===== config.mk =====
export PLATFORM = ihp-sg13g2
export DESIGN_NAME = mic_level_meter_flat
export DESIGN_NICKNAME = d
export VERILOG_FILES = /design/src/rtl/audio_pkg.sv /design/src/rtl/mic_level_meter_if.sv /design/src/rtl/edge_sync.sv /design/src/rtl/mic_level_meter.sv /design/src/flat_wrapper.sv
export SDC_FILE = /design/constraint.sdc
export NUM_CORES = 1
export LEC_CHECK = 0
export BUFFER_PORTS_ARGS = -buffer_cell sg13g2_buf_2
export CORE_ASPECT_RATIO = 0.7
export CORE_UTILIZATION = 35
export DETAILED_ROUTE_END_ITERATION = 12
export PLACE_DENSITY_LB_ADDON = 0.1
export SLEW_MARGIN = 20
export SYNTH_ARGS = -nofsm -noshare
export SYNTH_HDL_FRONTEND = slang
export SYNTH_HIERARCHICAL = 1
export SYNTH_SLANG_ARGS = --single-unit

===== constraint.sdc =====
create_clock -name clock -period 2 [get_ports clock]
set_input_delay 0 -clock clock [delete_from_list [all_inputs] [get_ports clock]]
set_output_delay 0 -clock clock [all_outputs]
set_load 0.1 [all_outputs]

===== src/rtl/audio_pkg.sv =====
// Shared constants, state type and helpers for the microphone level meter.
package audio_pkg;

  localparam int MID_DEFAULT    = 2048;
  localparam int STEP_DEFAULT   = 227;
  localparam int WINDOW_DEFAULT = 4000;

  localparam int LEVEL_MAX = 9;
  localparam int LEVEL_W   = 4;
  localparam int SAMPLE_W  = 12;
  localparam int LED_W     = LEVEL_MAX;
  localparam int CNT_W     = 16;

  typedef enum logic {
    ACCUM,
    EVAL
  } meter_state_e;

  // Thermometer bar: bit i lit iff i < lvl.
  function automatic logic [LED_W-1:0] level_to_bar(input logic [LEVEL_W-1:0] lvl);
    logic [LED_W-1:0] bar;
    for (int i = 0; i < LED_W; i++) begin
      bar[i] = (i < int'(lvl));
    end
    return bar;
  endfunction

endpackage


===== src/rtl/mic_level_meter_if.sv =====
// Sample stream in, level/bar display out.
interface mic_level_meter_if;
  import audio_pkg::*;

  logic                sample_clk;
  logic [SAMPLE_W-1:0] sample;
  logic [LEVEL_W-1:0]  level;
  logic [LED_W-1:0]    led;
  logic                level_valid;

  modport master (
    output sample_clk, sample,
    input  level, led, level_valid
  );

  modport slave (
    input  sample_clk, sample,
    output level, led, level_valid
  );

endinterface


===== src/rtl/edge_sync.sv =====
// Two-flop synchroniser with a one-clock rising-edge pulse; usable for any slow strobe.
module edge_sync (
  input  logic clock,
  input  logic rst_n,
  input  logic async_in,
  output logic rise
);

  logic meta_q, sync_q, sync_d;

  always_ff @(posedge clock or negedge rst_n) begin
    if (!rst_n) begin
      meta_q <= 1'b0;
      sync_q <= 1'b0;
      sync_d <= 1'b0;
    end else begin
      meta_q <= async_in;
      sync_q <= meta_q;
      sync_d <= sync_q;
    end
  end

  assign rise = sync_q & ~sync_d;

endmodule


===== src/rtl/mic_level_meter.sv =====
// Peak-hold volume meter: windowed peak amplitude quantised to 0..9 with one-step decay.
// state | meaning
// ACCUM | collecting samples into the running window peak
// EVAL  | one cycle: quantise closing peak, update level/led, pulse level_valid
module mic_level_meter
  import audio_pkg::*;
#(
  parameter int MID    = MID_DEFAULT,
  parameter int STEP   = STEP_DEFAULT,
  parameter int WINDOW = WINDOW_DEFAULT
) (
  input logic           clock,
  input logic           rst_n,
  mic_level_meter_if.slave bus
);

  localparam logic [SAMPLE_W-1:0] MID_V = SAMPLE_W'(MID);
  localparam logic [CNT_W-1:0]    LAST  = CNT_W'(WINDOW - 1);

  meter_state_e state, state_next;

  logic                tick;
  logic                close;
  logic                eval;
  logic [SAMPLE_W-1:0] amp;
  logic [SAMPLE_W-1:0] peak;
  logic [SAMPLE_W-1:0] peak_upd;
  logic [SAMPLE_W-1:0] closing_peak;
  logic [CNT_W-1:0]    win_cnt;
  logic [LEVEL_W-1:0]  new_level;
  logic [LEVEL_W-1:0]  level_next;
  logic [LEVEL_W-1:0]  level_q;
  logic [LED_W-1:0]    led_q;
  logic                valid_q;

  edge_sync u_sample_sync (
    .clock    (clock),
    .rst_n    (rst_n),
    .async_in (bus.sample_clk),
    .rise     (tick)
  );

  always_comb begin
    amp      = (bus.sample >= MID_V) ? (bus.sample - MID_V) : (MID_V - bus.sample);
    peak_upd = (amp > peak) ? amp : peak;
    close    = tick && (win_cnt == LAST);
  end

  // The closing sample is folded into closing_peak while the running peak restarts.
  always_ff @(posedge clock or negedge rst_n) begin
    if (!rst_n) begin
      peak         <= '0;
      win_cnt      <= '0;
      closing_peak <= '0;
    end else if (tick) begin
      if (close) begin
        closing_peak <= peak_upd;
        peak         <= '0;
        win_cnt      <= '0;
      end else begin
        peak    <= peak_upd;
        win_cnt <= win_cnt + CNT_W'(1);
      end
    end
  end

  always_ff @(posedge clock or negedge rst_n) begin
    if (!rst_n) state <= ACCUM;
    else        state <= state_next;
  end

  always_comb begin
    state_next = state;
    eval       = 1'b0;
    case (state)
      ACCUM: if (close) state_next = EVAL;
      EVAL: begin
        eval       = 1'b1;
        state_next = ACCUM;
      end
      default: state_next = ACCUM;
    endcase
  end

  always_comb begin
    new_level = '0;
    for (int k = 1; k <= LEVEL_MAX; k++) begin
      if (int'(closing_peak) >= k * STEP) new_level = new_level + LEVEL_W'(1);
    end
    level_next = (new_level >= level_q) ? new_level : (level_q - LEVEL_W'(1));
  end

  always_ff @(posedge clock or negedge rst_n) begin
    if (!rst_n) begin
      level_q <= '0;
      led_q   <= '0;
      valid_q <= 1'b0;
    end else begin
      valid_q <= eval;
      if (eval) begin
        level_q <= level_next;
        led_q   <= level_to_bar(level_next);
      end
    end
  end

  assign bus.level       = level_q;
  assign bus.led         = led_q;
  assign bus.level_valid = valid_q;

endmodule


===== src/flat_wrapper.sv =====
// flat-port wrapper written by rule: the top's interface ports become plain ports
module mic_level_meter_flat import audio_pkg::*;
#(
  parameter int MID    = MID_DEFAULT,
  parameter int STEP   = STEP_DEFAULT,
  parameter int WINDOW = WINDOW_DEFAULT
)
  (clock, rst_n, bus_sample_clk, bus_sample, bus_level, bus_led, bus_level_valid);
  mic_level_meter_if bus_i ();
  input logic clock;
  input logic rst_n;
  input wire logic [$bits(bus_i.sample_clk)-1:0] bus_sample_clk;
  input wire logic [$bits(bus_i.sample)-1:0] bus_sample;
  output wire logic [$bits(bus_i.level)-1:0] bus_level;
  output wire logic [$bits(bus_i.led)-1:0] bus_led;
  output wire logic [$bits(bus_i.level_valid)-1:0] bus_level_valid;
  assign bus_i.sample_clk = bus_sample_clk;
  assign bus_i.sample = bus_sample;
  assign bus_level = bus_i.level;
  assign bus_led = bus_i.led;
  assign bus_level_valid = bus_i.level_valid;
  mic_level_meter #(.MID(MID), .STEP(STEP), .WINDOW(WINDOW)) u_core (.clock(clock), .rst_n(rst_n), .bus(bus_i));
endmodule

===== ihp-sg13g2_excerpts/config.mk =====
# Some lines of ihp-sg13g2/config.mk
# The design's config.mk overrides what is set with ?=.
export DONT_USE_CELLS += \
sg13g2_lgcp_1 \
sg13g2_sighold \
sg13g2_slgcp_1 \
sg13g2_dfrbp_2
export IO_PLACER_V ?= Metal2
export IO_PLACER_H ?= Metal3
export CORE_MARGIN ?= 17.5
export PLACE_DENSITY ?= 0.65
export MIN_ROUTING_LAYER    ?= Metal2
export MAX_ROUTING_LAYER    ?= Metal5

===== ihp-sg13g2_excerpts/tech.lef =====
# Some lines of ihp-sg13g2/lef/sg13g2_tech.lef
LAYER Metal1
  TYPE ROUTING ;
  DIRECTION HORIZONTAL ;
  PITCH 0.42 ;
  WIDTH 0.16 ;
END Metal1
LAYER Metal2
  TYPE ROUTING ;
  DIRECTION VERTICAL ;
  PITCH 0.48 ;
  WIDTH 0.20 ;
END Metal2
LAYER Metal3
  TYPE ROUTING ;
  DIRECTION HORIZONTAL ;
  PITCH 0.42 ;
  WIDTH 0.20 ;
END Metal3
LAYER Metal4
  TYPE ROUTING ;
  DIRECTION VERTICAL ;
  PITCH 0.48 ;
  WIDTH 0.20 ;
END Metal4
LAYER Metal5
  TYPE ROUTING ;
  DIRECTION HORIZONTAL ;
  PITCH 0.42 ;
  WIDTH 0.20 ;
END Metal5
# Some lines of ihp-sg13g2/lef/sg13g2_stdcell.lef
SITE CoreSite
  CLASS CORE ;
  SIZE 0.48 BY 3.78 ;
END CoreSite

===== ihp-sg13g2_excerpts/setRC.tcl =====
# Some lines of ihp-sg13g2/setRC.tcl
# Resistance in kohm and capacitance in pF, per um of wire. Final timing uses extracted values instead.
set_layer_rc -layer Metal2 -resistance 2.53519E-03 -capacitance 1.69121E-04
set_layer_rc -layer Metal3 -resistance 1.54329E-03 -capacitance 1.82832E-04
set_layer_rc -layer Metal4 -resistance 6.31424E-04 -capacitance 1.66454E-04
set_layer_rc -layer Metal5 -resistance 6.84051E-04 -capacitance 8.57431E-05
set_wire_rc -signal -resistance 2.07259E-03 -capacitance 1.73072E-04
set_wire_rc -clock -resistance 2.48603E-03 -capacitance 1.44812E-04

===== ihp-sg13g2_excerpts/cells.lib =====
/* Parts of the Liberty data used for synthesis and timing (excerpt, values as in the source). It
   holds, for a selection of cell families, the type with the most total area after synthesis of run
   1. It also covers part of the worst setup path after synthesis of run 1. Some of that path's arcs
   have their delay table, with only the index points near the path's slews and loads. Of an arc's
   conditions, only those that set its delay on the path are kept. Everything else is left out. */
/* ihp-sg13g2/lib/sg13g2_stdcell_typ_1p20V_25C.lib */
library (sg13g2_stdcell_typ_1p20V_25C) {
  delay_model : table_lookup;
  capacitive_load_unit (1,pf);
  leakage_power_unit : "1pW";
  time_unit : "1ns";
  voltage_unit : "1V";
  nom_temperature : 25;
  nom_voltage : 1.2;
  operating_conditions (sg13g2_stdcell_typ_1p20V_25C) {
    process : 1;
    temperature : 25;
    voltage : 1.2;
  }
  lu_table_template (TIMING_DELAY_7x7ds1) {
    variable_1 : input_net_transition;
    variable_2 : total_output_net_capacitance;
  }
  cell (sg13g2_a22oi_1) {
    area : 10.8486;
    pin (Y) {
      direction : "output";
      function : "!((A1*A2)+(B1*B2))";
      timing () {
        related_pin : "A1";
        timing_sense : negative_unate;
        timing_type : combinational;
        when : "(A2 * B1)";
        cell_rise (TIMING_DELAY_7x7ds1) {
          index_1 ("0.0186, 0.0966");
          index_2 ("0.001, 0.0234");
          values ( \
            "0.0540753, 0.18555", \
            "0.082028, 0.218856" \
          );
        }
      }
    }
    pin (A1) {
      direction : "input";
      capacitance : 0.00310361;
    }
    pin (A2) {
      direction : "input";
      capacitance : 0.00309569;
    }
    pin (B1) {
      direction : "input";
      capacitance : 0.00303787;
    }
    pin (B2) {
      direction : "input";
      capacitance : 0.00301539;
    }
  }
  cell (sg13g2_dfrbpq_1) {
    area : 48.9888;
    cell_leakage_power : 510.516;
    pin (Q) {
      direction : "output";
      function : "IQ";
      timing () {
        related_pin : "CLK";
        timing_sense : non_unate;
        timing_type : rising_edge;
        cell_rise (TIMING_DELAY_7x7ds1) {
          index_1 ("0.0186, 0.0966");
          index_2 ("0.0648, 0.108");
          values ( \
            "0.336742, 0.456284", \
            "0.374646, 0.494267" \
          );
        }
      }
    }
    pin (CLK) {
      direction : "input";
      capacitance : 0.00276968;
    }
    pin (D) {
      direction : "input";
      capacitance : 0.00141962;
    }
    pin (RESET_B) {
      direction : "input";
      capacitance : 0.00508666;
    }
    ff (IQ,IQN) {
      clear : "RESET_B'";
      clocked_on : "CLK";
      next_state : "D";
    }
  }
  cell (sg13g2_mux2_1) {
    area : 18.144;
    cell_leakage_power : 246.339;
    pin (X) {
      direction : "output";
      function : "(!S*A0)+(S*A1)";
    }
    pin (A0) {
      direction : "input";
      capacitance : 0.00278055;
    }
    pin (A1) {
      direction : "input";
      capacitance : 0.00288461;
    }
    pin (S) {
      direction : "input";
      capacitance : 0.00505031;
    }
  }
  cell (sg13g2_nand3_1) {
    area : 9.072;
    pin (Y) {
      direction : "output";
      function : "!(A*B*C)";
      timing () {
        related_pin : "C";
        timing_sense : negative_unate;
        timing_type : combinational;
        cell_fall (TIMING_DELAY_7x7ds1) {
          index_1 ("0.0186, 0.0966, 0.174");
          index_2 ("0.001, 0.0234");
          values ( \
            "0.0571511, 0.192513", \
            "0.0828929, 0.223763", \
            "0.099889, 0.250183" \
          );
        }
      }
    }
    pin (A) {
      direction : "input";
      capacitance : 0.00287977;
    }
    pin (B) {
      direction : "input";
      capacitance : 0.00300949;
    }
    pin (C) {
      direction : "input";
      capacitance : 0.00297917;
    }
  }
  cell (sg13g2_nor3_1) {
    area : 9.072;
    pin (Y) {
      direction : "output";
      function : "!(A+B+C)";
      timing () {
        related_pin : "B";
        timing_sense : negative_unate;
        timing_type : combinational;
        cell_rise (TIMING_DELAY_7x7ds1) {
          index_1 ("0.0186, 0.0966");
          index_2 ("0.001, 0.0234");
          values ( \
            "0.0713288, 0.270165", \
            "0.0964829, 0.298894" \
          );
        }
      }
    }
    pin (A) {
      direction : "input";
      capacitance : 0.00301098;
    }
    pin (B) {
      direction : "input";
      capacitance : 0.00302226;
    }
    pin (C) {
      direction : "input";
      capacitance : 0.00289876;
    }
  }
  cell (sg13g2_o21ai_1) {
    area : 9.072;
    cell_leakage_power : 126.64;
    pin (Y) {
      direction : "output";
      function : "!((A1+A2)*B1)";
      timing () {
        related_pin : "A1";
        timing_sense : negative_unate;
        timing_type : combinational;
        cell_fall (TIMING_DELAY_7x7ds1) {
          index_1 ("0.0186, 0.0966, 0.174, 0.3294");
          index_2 ("0.001, 0.0234");
          values ( \
            "0.0463427, 0.141384", \
            "0.0732122, 0.176555", \
            "0.089886, 0.206298", \
            "0.11147, 0.254549" \
          );
        }
      }
    }
    pin (A1) {
      direction : "input";
      capacitance : 0.00337155;
    }
    pin (A2) {
      direction : "input";
      capacitance : 0.0033406;
    }
    pin (B1) {
      direction : "input";
      capacitance : 0.00320963;
    }
  }
  cell (sg13g2_or3_1) {
    area : 12.7008;
    pin (X) {
      direction : "output";
      function : "(A+B+C)";
      timing () {
        related_pin : "A";
        timing_sense : positive_unate;
        timing_type : combinational;
        cell_rise (TIMING_DELAY_7x7ds1) {
          index_1 ("0.0186, 0.0966");
          index_2 ("0.001, 0.0234");
          values ( \
            "0.0645564, 0.132197", \
            "0.105442, 0.173477" \
          );
        }
      }
    }
    pin (A) {
      direction : "input";
      capacitance : 0.00259423;
    }
    pin (B) {
      direction : "input";
      capacitance : 0.00252763;
    }
    pin (C) {
      direction : "input";
      capacitance : 0.00240308;
    }
  }
}

After elaboration in Yosys (flattened, before gate mapping)
Index checks and enable logic that the tools add are counted.
{"block": "classes", "addsub": 12, "magnitude_cmp": 21, "eq_ne": 1, "muxes": 17, "bitwise_logic": 3, "reduce_logical": 2}
{"operator": ">= comparator 12 x 11 -> 1 bit (second input constant)", "n": 5}
{"operator": "2-to-1 mux 12 bit", "n": 3}
{"operator": "2-to-1 mux 4 bit", "n": 9}
{"operator": "adder 4 x 1 -> 4 bit (second input constant)", "n": 8}
{"operator": ">= comparator 12 x 10 -> 1 bit (second input constant)", "n": 2}
{"operator": "adder 16 x 1 -> 16 bit (second input constant)", "n": 1}
{"operator": "== test 16 x 12 -> 1 bit (second input constant)", "n": 1}
{"operator": "less-than comparator 3 x 4 -> 1 bit (first input constant)", "n": 4}
{"operator": "2-to-1 mux 16 bit", "n": 1}
{"operator": ">= comparator 12 bit (second input constant)", "n": 1}
{"operator": ">= comparator 12 x 8 -> 1 bit (second input constant)", "n": 1}
{"operator": ">= comparator 12 x 9 -> 1 bit (second input constant)", "n": 1}
{"operator": "greater-than comparator 12 bit", "n": 1}
{"operator": "subtractor 12 bit (first input constant)", "n": 1}
{"operator": "subtractor 12 bit (second input constant)", "n": 1}
{"operator": "less-than comparator 1 x 4 -> 1 bit (first input constant)", "n": 2}
{"operator": "less-than comparator 2 x 4 -> 1 bit (first input constant)", "n": 2}
{"operator": ">= comparator 4 bit", "n": 1}
{"operator": "less-than comparator 4 bit (first input constant)", "n": 1}
{"operator": "subtractor 4 x 1 -> 4 bit (second input constant)", "n": 1}
{"operator": "2-to-1 mux 1 bit", "n": 3}
{"operator": "NOT 1 bit", "n": 2}
{"operator": "case mux 1 bit (2 select lines)", "n": 1}
{"operator": "AND reduction 2 bit", "n": 1}
{"operator": "2 further kinds", "n": 2}
{"block": "word_totals", "ff_bits": 58, "output_inout_bits": 14, "word_cells": 66}

Longest topological paths before layout
Gate-level depths: netlist of run 1.
{"block": "depth", "word_depth": 21, "mapped_depth": 13, "ltp_nobuf": 9}

Hierarchy
The synthesis of run 1 kept the hierarchy.
{"module": "mic_level_meter", "instances": 1, "cells_each": 492, "area_each_um2": 6984.5, "seq_area_each_um2": 2645.4}
{"module": "edge_sync", "instances": 1, "cells_each": 4, "area_each_um2": 159.7, "seq_area_each_um2": 147.0}

Worst setup path after synthesis of run 1
OpenSTA, ideal clock, no wires.
{"block": "synth_timing", "path_type": "register -> register", "startpoint": "register, netlist name u_core/bus.led[7]", "endpoint": "register u_core.led_q[4], in the netlist u_core/bus.led[4]", "arrival_ns": 1.590, "t_required_ns": 1.871, "path_slack_ns": 0.281, "path_stages_with_launch": 11, "path_buffers": 2, "period_less_slack_ns": 1.719, "cell_sequence": "dfrbpq_1 -> buf_1 -> inv_1 -> nor3_1 -> o21ai_1 -> a21o_1 -> a22oi_1 -> buf_1 -> or3_1 -> nand3_1 -> a22oi_1"}
{"item": "to (signal assigned)", "line": "mic_level_meter.sv:102", "source": "led_q <= level_to_bar(level_next);"}
{"item": "to (decl)", "line": "mic_level_meter.sv:33", "source": "logic [LED_W-1:0] led_q;"}

Worst setup path in the final report of run 1
{"block": "layout_timing", "startpoint": "register u_core.closing_peak[5]", "endpoint": "register u_core.led_q[2], in the netlist u_core/bus.led[2]"}
{"block": "layout_via", "elab_chain_cells": 21, "word_cells_on_any_way": 29, "classes_between": "add/sub (8); order compare (11); mux (10)"}
{"item": "from (decl)", "line": "mic_level_meter.sv:28", "source": "logic [SAMPLE_W-1:0] closing_peak;"}
{"item": "from (signal assigned)", "line": "mic_level_meter.sv:57", "source": "closing_peak <= peak_upd;"}
{"item": ">= comparator 12 x 8 -> 1 bit", "line": "mic_level_meter.sv:88", "source": "if (int'(closing_peak) >= k * STEP) new_level = new_level + LEVEL_W'(1);"}
{"item": "2-to-1 mux 1 bit", "line": "mic_level_meter.sv:88"}
{"item": "adder 4 x 1 -> 4 bit", "line": "mic_level_meter.sv:88"}
{"item": "2-to-1 mux 4 bit", "line": "mic_level_meter.sv:88"}
{"item": "adder 4 x 1 -> 4 bit", "line": "mic_level_meter.sv:88"}
{"item": "2-to-1 mux 4 bit", "line": "mic_level_meter.sv:88"}
{"item": "adder 4 x 1 -> 4 bit", "line": "mic_level_meter.sv:88"}
{"item": "2-to-1 mux 4 bit", "line": "mic_level_meter.sv:88"}
{"item": "(+5 left out)"}
{"item": "2-to-1 mux 4 bit", "line": "mic_level_meter.sv:88"}
{"item": "adder 4 x 1 -> 4 bit", "line": "mic_level_meter.sv:88"}
{"item": "2-to-1 mux 4 bit", "line": "mic_level_meter.sv:88"}
{"item": "adder 4 x 1 -> 4 bit", "line": "mic_level_meter.sv:88"}
{"item": "2-to-1 mux 4 bit *", "line": "mic_level_meter.sv:88"}
{"item": ">= comparator 4 bit", "line": "mic_level_meter.sv:90", "source": "level_next = (new_level >= level_q) ? new_level : (level_q - LEVEL_W'(1));"}
{"item": "2-to-1 mux 4 bit *", "line": "mic_level_meter.sv:90"}
{"item": "less-than comparator 2 x 4 -> 1 bit *", "line": "audio_pkg.sv:23", "source": "bar[i] = (i < int'(lvl));"}
Mark *: on every way between the ends. The rest lies on a longest branch, timed or not.
A chain may end at the register's enable or synchronous reset.

Cells and area after synthesis of run 1, for the excerpt's cell types
{"cell_type": "dfrbpq_1", "n": 57, "area_um2": 2792.4}
{"cell_type": "o21ai_1", "n": 49, "area_um2": 444.5}
{"cell_type": "mux2_1", "n": 22, "area_um2": 399.2}
{"cell_type": "nand3_1", "n": 36, "area_um2": 326.6}
{"cell_type": "a22oi_1", "n": 24, "area_um2": 260.4}
{"cell_type": "nor3_1", "n": 17, "area_um2": 154.2}
{"cell_type": "or3_1", "n": 3, "area_um2": 38.1}
{"cell_type": "types not in the excerpt (27)", "n": 288, "area_um2": 2728.9}
{"cell_type": "all cells", "n": 496, "area_um2": 7144.2}

Cell delays on the worst setup path before layout of run 1
OpenSTA, ideal clock, no wires.
{"block": "synth_path_start", "path_type": "register -> register", "launch_clk_at_ns": 0.0000}
{"cell_type": "dfrbpq_1", "arc": "CLK->Q", "edges": "rise->rise", "input_transition_ns": 0.0000, "fanout": 3, "output_load_pF": 0.1046, "arc_delay_ns": 0.4378}
{"cell_type": "buf_1", "arc": "A->X", "edges": "rise->rise", "input_transition_ns": 0.4286, "fanout": 8, "output_load_pF": 0.0238, "arc_delay_ns": 0.2186}
{"cell_type": "inv_1", "arc": "A->Y", "edges": "rise->fall", "input_transition_ns": 0.1089, "fanout": 5, "output_load_pF": 0.0151, "arc_delay_ns": 0.0929}
{"cell_type": "nor3_1", "arc": "B->Y", "edges": "fall->rise", "input_transition_ns": 0.0679, "fanout": 3, "output_load_pF": 0.0094, "arc_delay_ns": 0.1624}
{"cell_type": "o21ai_1", "arc": "A1->Y", "edges": "rise->fall", "input_transition_ns": 0.1630, "fanout": 2, "output_load_pF": 0.0056, "arc_delay_ns": 0.1109}
{"cell_type": "a21o_1", "arc": "A1->X", "edges": "fall->fall", "input_transition_ns": 0.0680, "fanout": 1, "output_load_pF": 0.0031, "arc_delay_ns": 0.1170}
{"cell_type": "a22oi_1", "arc": "A1->Y", "edges": "fall->rise", "input_transition_ns": 0.0284, "fanout": 1, "output_load_pF": 0.0023, "arc_delay_ns": 0.0652}
{"cell_type": "buf_1", "arc": "A->X", "edges": "rise->rise", "input_transition_ns": 0.0651, "fanout": 6, "output_load_pF": 0.0178, "arc_delay_ns": 0.1189}
{"cell_type": "or3_1", "arc": "A->X", "edges": "rise->rise", "input_transition_ns": 0.0819, "fanout": 3, "output_load_pF": 0.0090, "arc_delay_ns": 0.1221}
{"cell_type": "nand3_1", "arc": "C->Y", "edges": "rise->fall", "input_transition_ns": 0.0496, "fanout": 1, "output_load_pF": 0.0030, "arc_delay_ns": 0.0794}
{"cell_type": "a22oi_1", "arc": "B2->Y", "edges": "fall->rise", "input_transition_ns": 0.0566, "fanout": 1, "output_load_pF": 0.0014, "arc_delay_ns": 0.0649}
{"block": "synth_path_end", "arrival_ns": 1.5900, "t_required_ns": 1.8707, "path_slack_ns": 0.2806}

==> results of run 1 <==
[worst paths after layout]
path,end
max,u_core/bus.led[2]$_DFFE_PN0P_
min,u_core/peak[9]$_DFFE_PN0P_
max reg2reg,u_core/bus.led[2]$_DFFE_PN0P_
min reg2reg,u_core/u_sample_sync/sync_q$_DFF_PN0_
max in group asynchronous,u_core/closing_peak[6]$_DFFE_PN0P_
min in group asynchronous,u_core/win_cnt[11]$_DFFE_PN0P_
[layer usage]
layer	up-vias	routed length, um
Metal5	-	0
Metal2	1647	6350
Metal1	1893	-
Metal4	0	183
Metal3	61	6810
[power by group through the flow]
stage                     Combinational [mW]  Clock (mW)  Sequential [mW]
final                                  0.156        1.64             1.63
after global routing                   0.174        1.73             1.64
after CTS                              0.157        1.67             1.63
after detailed placement               0.154           0             1.64
after global placement                 0.153           0             1.64
after floorplan                        0.105           0             1.64
[registers in the layout (all words and copies together), names as in the netlist, 3 cells and up]
| register | flops |
|---|---|
| u_core/bus.level | 3 |
| u_core/bus.led | 9 |
| u_core/closing_peak | 12 |
| u_core/win_cnt | 16 |
| u_core/peak | 12 |
[cell type report]
cell class                 instances  area share, %
multi-input combinational        359           45.4
inverter                          37           2.46
sequential                        57           34.1
timing repair buffer              82           8.40
clock inverter                     7          0.465
clock buffer                      17           9.15
[cell families (layout without fill, tap and decap cells)]
kind of cell	after synthesis	after routing	synth area share (%)
AND/OR/NAND/NOR	190	190	23.8
AO/OA/AOI/OAI	120	120	17.2
buffers and inverters	80	143	8.89
flip-flops	57	57	39.1
XOR/XNOR	27	27	5.49
multiplexers	22	22	5.59
[worst max-delay path, stage by stage, from the launching register on]
cell and delay, ns:
dfrbpq_1 0.23, buf_1 0.16, nand3_1 0.13, a22oi_1 0.11, nand3_1 0.09, a221oi_1 0.21, o21ai_1 0.17, a21o_1 0.15
a22oi_1 0.19, a22oi_1 0.13, buf_4 0.10, a22oi_1 0.07
[layout by cell type, fill, tap and decap left out, drive strengths merged]
cell type	Yosys	layout
a21o	14	14
a21oi	27	27
a221oi	6	6
a22oi	24	24
and2	6	6
and3	4	4
and4	3	3
buf	43	96
dfrbpq	57	57
dlygate4sd3	0	3
inv	37	44
mux2	22	22
nand2	44	44
nand2b	3	3
nand3	36	36
nand3b	1	1
nand4	8	8
nor2	32	32
nor2b	9	9
nor3	17	17
nor4	12	12
o21ai	49	49
or2	9	9
or3	3	3
or4	3	3
xnor2	21	21
xor2	6	6
[repair_timing]
action	in CTS	in global routing
hold buffers	3	0
endpoints found under the hold margin	6	0
gates resized for setup	0	1
setup endpoints to repair	0	7
setup buffers	0	6
==> metrics.txt, run 1 <==
outcome finished with violations; violated checks max-fanout violations; Cell variety after synth 34; internal power about 2.9 mW; Routed WL roughly 13000 um; Routed Antenna Nets 0; via count 3601; R2R Setup Slk roughly 0.13 ns; Leakage 779 nW; Final WS setup 0.135 ns; Fill cells 1251; H-tree lvl count 4; port bufs 28; total power draw 3.43 mW; Initial Utilization 35.8%; Comb pwr share 4.5%; Global Route Usage Sum 5.92%; pwr dens 419 nW/um^2; Pre-antenna DRT Iters 4; Max Cap Viol 0; worst min-delay path class input pin to flip-flop; part of the Yosys area used for sequential elements between 30% and 40%; Top Usage Layer GRT Metal2; Avg Cell Area, Syn 14.4 um^2; TAP cells 0; Metal3 Track Usage GR 10.7%; die width 206 um; clock-pin transition on the worst setup and hold timing paths 0.03 ns; clock sinks between 50 and 60; CP Launch Type flip-flop; Seq pwr share 47.6%; switching pwr ~560 uW; Iter 0 DRT Violations 192; worst hold slack 0.0454 ns; max-fanout violation count 1; core box area 20000 um^2; switching share of power 16.3%; fin crit share about 93%; clock buffer depth 2; Max FO, Critical Path 6; Final setup viols 0; Top-Level Pins 29; Synth Instances 496; most frequent cell after synthesis dfrbpq_1; Syn. warnings 5; Routed WL per cell ~24 um; Post-Syn Area 7150 um^2; drc violations 0; unrepaired setup endpoints after global routing false; critical path required time about 2.2 ns; number of inserted diodes 0; Final Hold Fails 0; Detail Placement HPWL 10400 um; Metal2 GRT Util 13.2%; placed cell area between 7000 and 8000 um^2; max-slew violation count 0; initial antenna violation count 0; worst vdd ir 6280 uV; GPL Wtd Cong 0.463; final-stage net count 569; WHS Path Cells 4; Clock Latency Late Sink approximately 0.29 ns; final std cells w/o fill between 500 and 600; total CTS buffers 17; largest net degree at the start of global routing 17; gr ovfl total 0; syn nets 511; crit end category flip-flop; post-layout minimum cycle time 1.87 ns; clock root cell buf_8; global-route wire length before repair about 22000 um; worst-margin pin slew around 0.32 ns; Worst Path Arrival 2.03 ns; placed cell count 526; Yosys top cell area share ~39%; Area growth syn-to-layout 14.6%; hold_sp bus_sample[9]; Layout Cell Area excl Fill 8190 um^2; Worst Setup SP u_core/closing_peak[5]$_DFFE_PN0P_; sequential cell area 2790 um^2; Via density 6.44; Clock power frac 47.9%; full die area 31800 um^2; FF-to-FF Start u_core/closing_peak[5]$_DFFE_PN0P_; CTS tree built; Synth area leaders dfrbpq_1 (39%), o21ai_1 (6.2%), mux2_1 (5.6%), nand3_1 (4.6%), nand2_1 (4.5%); r2r worst-path depth 11; top_reg_cell synth dfrbpq_1; most frequent cells after synthesis dfrbpq_1 (57), o21ai_1 (49), nand2_1 (44), inv_1 (37), nand3_1 (36); via count of the first global-routing pass 3702; cell taking the most area after synthesis dfrbpq_1; CP Class flip-flop to flip-flop; setup TNS 0 ns; post-layout util about two fifths; synthesized flop and latch total 57; Place WS 0.0790 ns; Site Rows 31; Slew Limit Headroom 87.2%; fraction of layout cells with a size suffix above 1 9.84%; Die Ht 155 um; area of the multi-input gates 3720 um^2; GR Metal4 Demand/Resource 0%; Max Clock Skew 0.0118 ns; fmax 536 MHz
Power figures use the tool's default switching activity.
==> run 2: changes to the inputs <==
--- a/config.mk
+++ b/config.mk
@@ -8,6 +8,7 @@
 export BUFFER_PORTS_ARGS = -buffer_cell sg13g2_buf_2
 export CORE_ASPECT_RATIO = 0.7
 export CORE_UTILIZATION = 35
+export CTS_BUF_LIST = sg13g2_buf_4
 export DETAILED_ROUTE_END_ITERATION = 12
 export PLACE_DENSITY_LB_ADDON = 0.1
 export SLEW_MARGIN = 20
==> run 2 against run 1 <==
The flow still finishes with violations (max-fanout violations). Sequential share of layout area grew 2.2 points. Flip-flop and latch count unchanged. Critical path depth did not move. Wire length decreased by 0.59%. Clock skew fell by 0.0050 ns. Worst setup slack better by 0.036 ns. First-iteration DRC count up 6.3%. Final area decreased by 6.1%. Clock-buffer cell count unchanged. Register-to-register slack better by 0.04 ns. Critical endpoint unchanged. Highest routed layer unchanged.
==> metrics.txt, run 2 (same netlist as run 1, synthesis figures left out) <==
max-slew violation count 0 (unchanged); Leakage 793 nW (+1.8%); Routed Metal2 length 6280 um (-1.1%); GPL Wtd Cong 0.463 (unchanged); max-fanout violation count 1 (unchanged); crit end category flip-flop; fin crit share 91.5% (-1.8 points); initial antenna violation count 0 (unchanged); CTS tree built; pwr dens 310 nW/um^2 (-26%); Routed WL 13300 um (-0.59%); number of inserted diodes 0 (unchanged); H-tree lvl count 4 (unchanged); Final Hold Fails 0 (unchanged); fmax 547 MHz (+2.0%); Comb pwr share 6.5% (+2.0 points); Area growth syn-to-layout 7.57%; switching pwr 403 uW (-28%); switching share of power 16.9% (+0.59 points); most frequent cells in the layout dfrbpq_1 (56), o21ai_1 (49), buf_1 (46), inv_1 (44), nand2_1 (44); Initial Utilization 35.8% (unchanged); Seq pwr share 68.3% (+21 points); Pre-antenna DRT Iters 4 (unchanged); critical path required time 2.15 ns (about the same); CP Launch Type flip-flop; Max Clock Skew 0.00678 ns (-0.00498 ns); Iter 0 DRT Violations 204 (+6.3%); fraction of layout cells with a size suffix above 1 10.0% (+0.18 points); full die area 31800 um^2 (unchanged); Top-Level Pins 29 (unchanged); CP Class flip-flop to flip-flop; Top Registers u_core/win_cnt x16, u_core/closing_peak x12, u_core/peak x12; setup TNS 0 ns (unchanged); Global Route Usage Sum 5.87% (-0.049 points); outcome finished with violations; Max FO, Critical Path 6 (unchanged); via count of the first global-routing pass 3710 (+0.22%); Metal3 wire len 6720 um (-1.2%); violated checks max-fanout violations; Final setup viols 0 (unchanged); internal power 1.98 mW (-31%); commonest non-fill, non-tap cell in the layout dfrbpq_1; largest reg by FF count u_core/win_cnt; via count 3579 (-0.61%); global-route wire length before repair 21900 um (-0.30%); worst min-delay path class input pin to flip-flop; worst vdd ir 4120 uV (-34%); post-layout minimum cycle time 1.83 ns (-0.0358 ns); Worst Path Arrival 1.98 ns (-0.05 ns); clock-pin transition on the worst setup and hold timing paths 0.04 ns (about the same); Clock Latency Late Sink 0.28 ns (about the same); final-stage net count 569 (unchanged); Site Rows 31 (unchanged); Clock power frac 25.2% (-23 points); die width 206 um (unchanged); Detail Placement HPWL 10400 um (unchanged); Routed Antenna Nets 0 (unchanged); Fill cells 1289 (+3.0%); clock sinks 57 (unchanged); TAP cells 0 (unchanged); Max Cap Viol 0 (unchanged); R2R Setup Slk 0.17 ns (+0.04 ns); total CTS buffers 17 (unchanged); Die Ht 155 um (unchanged); port bufs 28 (unchanged); total power draw 2.38 mW (-31%); Slew Limit Headroom 87.0% (-0.21 points); Routed WL per cell 23.7 um (-0.59%); drc violations 0 (unchanged); unrepaired setup endpoints after global routing false; Largest register FFs 16 (unchanged); core box area 20000 um^2 (unchanged); worst-margin pin slew 0.326 ns (+0.00521 ns); clock root cell buf_4; clock buffer depth 2 (unchanged); largest net degree at the start of global routing 17 (unchanged); Metal4 Wirelength 258 um (+41%); gr ovfl total 0 (unchanged); Via density 6.40 (-0.61%)
[run 2: cell types whose count changed in the layout (fill, tap and decap cells not counted)]
| cell | delta |
|---|---|
| buf_16 | -16 |
| buf_4 | +17 |
| buf_8 | -1 |
| dfrbpq_1 | -1 |
| dfrbpq_2 | +1 |
[run 2: repair_timing]
| item | CTS | global route |
|---|---|---|
| endpoints found under the hold margin | 6 | 0 |
| setup buffers | 0 | 6 |
| hold buffers | 3 | 0 |
| resized for setup | 0 | 2 |
| setup endpoints to repair | 0 | 6 |
[run 2: worst paths after layout]
| kind | endpoint | from | cells past startpoint |
|---|---|---|---|
| setup / recovery | u_core/bus.led[2]$_DFFE_PN0P_ | u_core/closing_peak[6]$_DFFE_PN0P_ | 11 |
| hold / removal | u_core/peak[8]$_DFFE_PN0P_ | bus_sample[8] | 4 |
| setup reg to reg | u_core/bus.led[2]$_DFFE_PN0P_ | u_core/closing_peak[6]$_DFFE_PN0P_ | 11 |
| hold reg to reg | u_core/u_sample_sync/sync_q$_DFF_PN0_ | u_core/u_sample_sync/meta_q$_DFF_PN0_ | 0 |
| max in group asynchronous | u_core/closing_peak[6]$_DFFE_PN0P_ | rst_n | 4 |
| min in group asynchronous | u_core/win_cnt[11]$_DFFE_PN0P_ | rst_n | 2 |
[run 2: final cells by class]
type,count,area (um^2),area share (%)
Multi-Input combinational cell,359,3720,48.4
Inverter,37,201,2.62
Timing Repair Buffer,82,688,8.95
Clock buffer,17,247,3.21
Clock inverter,7,38.1,0.496
Sequential cell,57,2790,36.4
[run 2: critical path: stages (launching register included)]
cell and delay (ns):
dfrbpq_1 0.21, buf_1 0.15, nand3_1 0.12, a22oi_1 0.11
nand3_1 0.09, a221oi_1 0.21, o21ai_1 0.17, a21o_1 0.15
a22oi_1 0.19, a22oi_1 0.13, buf_4 0.10, a22oi_1 0.07
[run 2: power by group through the flow]
stage | clock (mW) | sequential (mW) | combinational, mW
after global placement | 0 | 1.64 | 0.153
after CTS | 0.623 | 1.63 | 0.157
after global routing | 0.676 | 1.63 | 0.174
after floorplan | 0 | 1.64 | 0.105
final | 0.601 | 1.63 | 0.156
after detailed placement | 0 | 1.64 | 0.154
[run 2: stage by stage]
stage                     hold WS [ns]  worst slack [ns]  instances  area [um^2]  utilization [%]
after floorplan                 0.0322             0.281        496         7150                -
after global placement          0.0935            0.0714        526         7300             36.5
after detailed placement        0.0942            0.0790        526         7300             36.5
after CTS                       0.0408            0.0750        553         7630             38.2
after global routing            0.0541            0.0110        559         7690             38.5
final                           0.0607             0.170        559         7690             38.5
[run 2: metal layers]
layer   vias up  global-route usage (%)  share of wire [%]
Metal5        -                       0                  0
Metal4        0                       0                1.9
Metal3       78                    10.7                 51
Metal2     1610                    13.0                 47
Metal1     1891                       -                  -
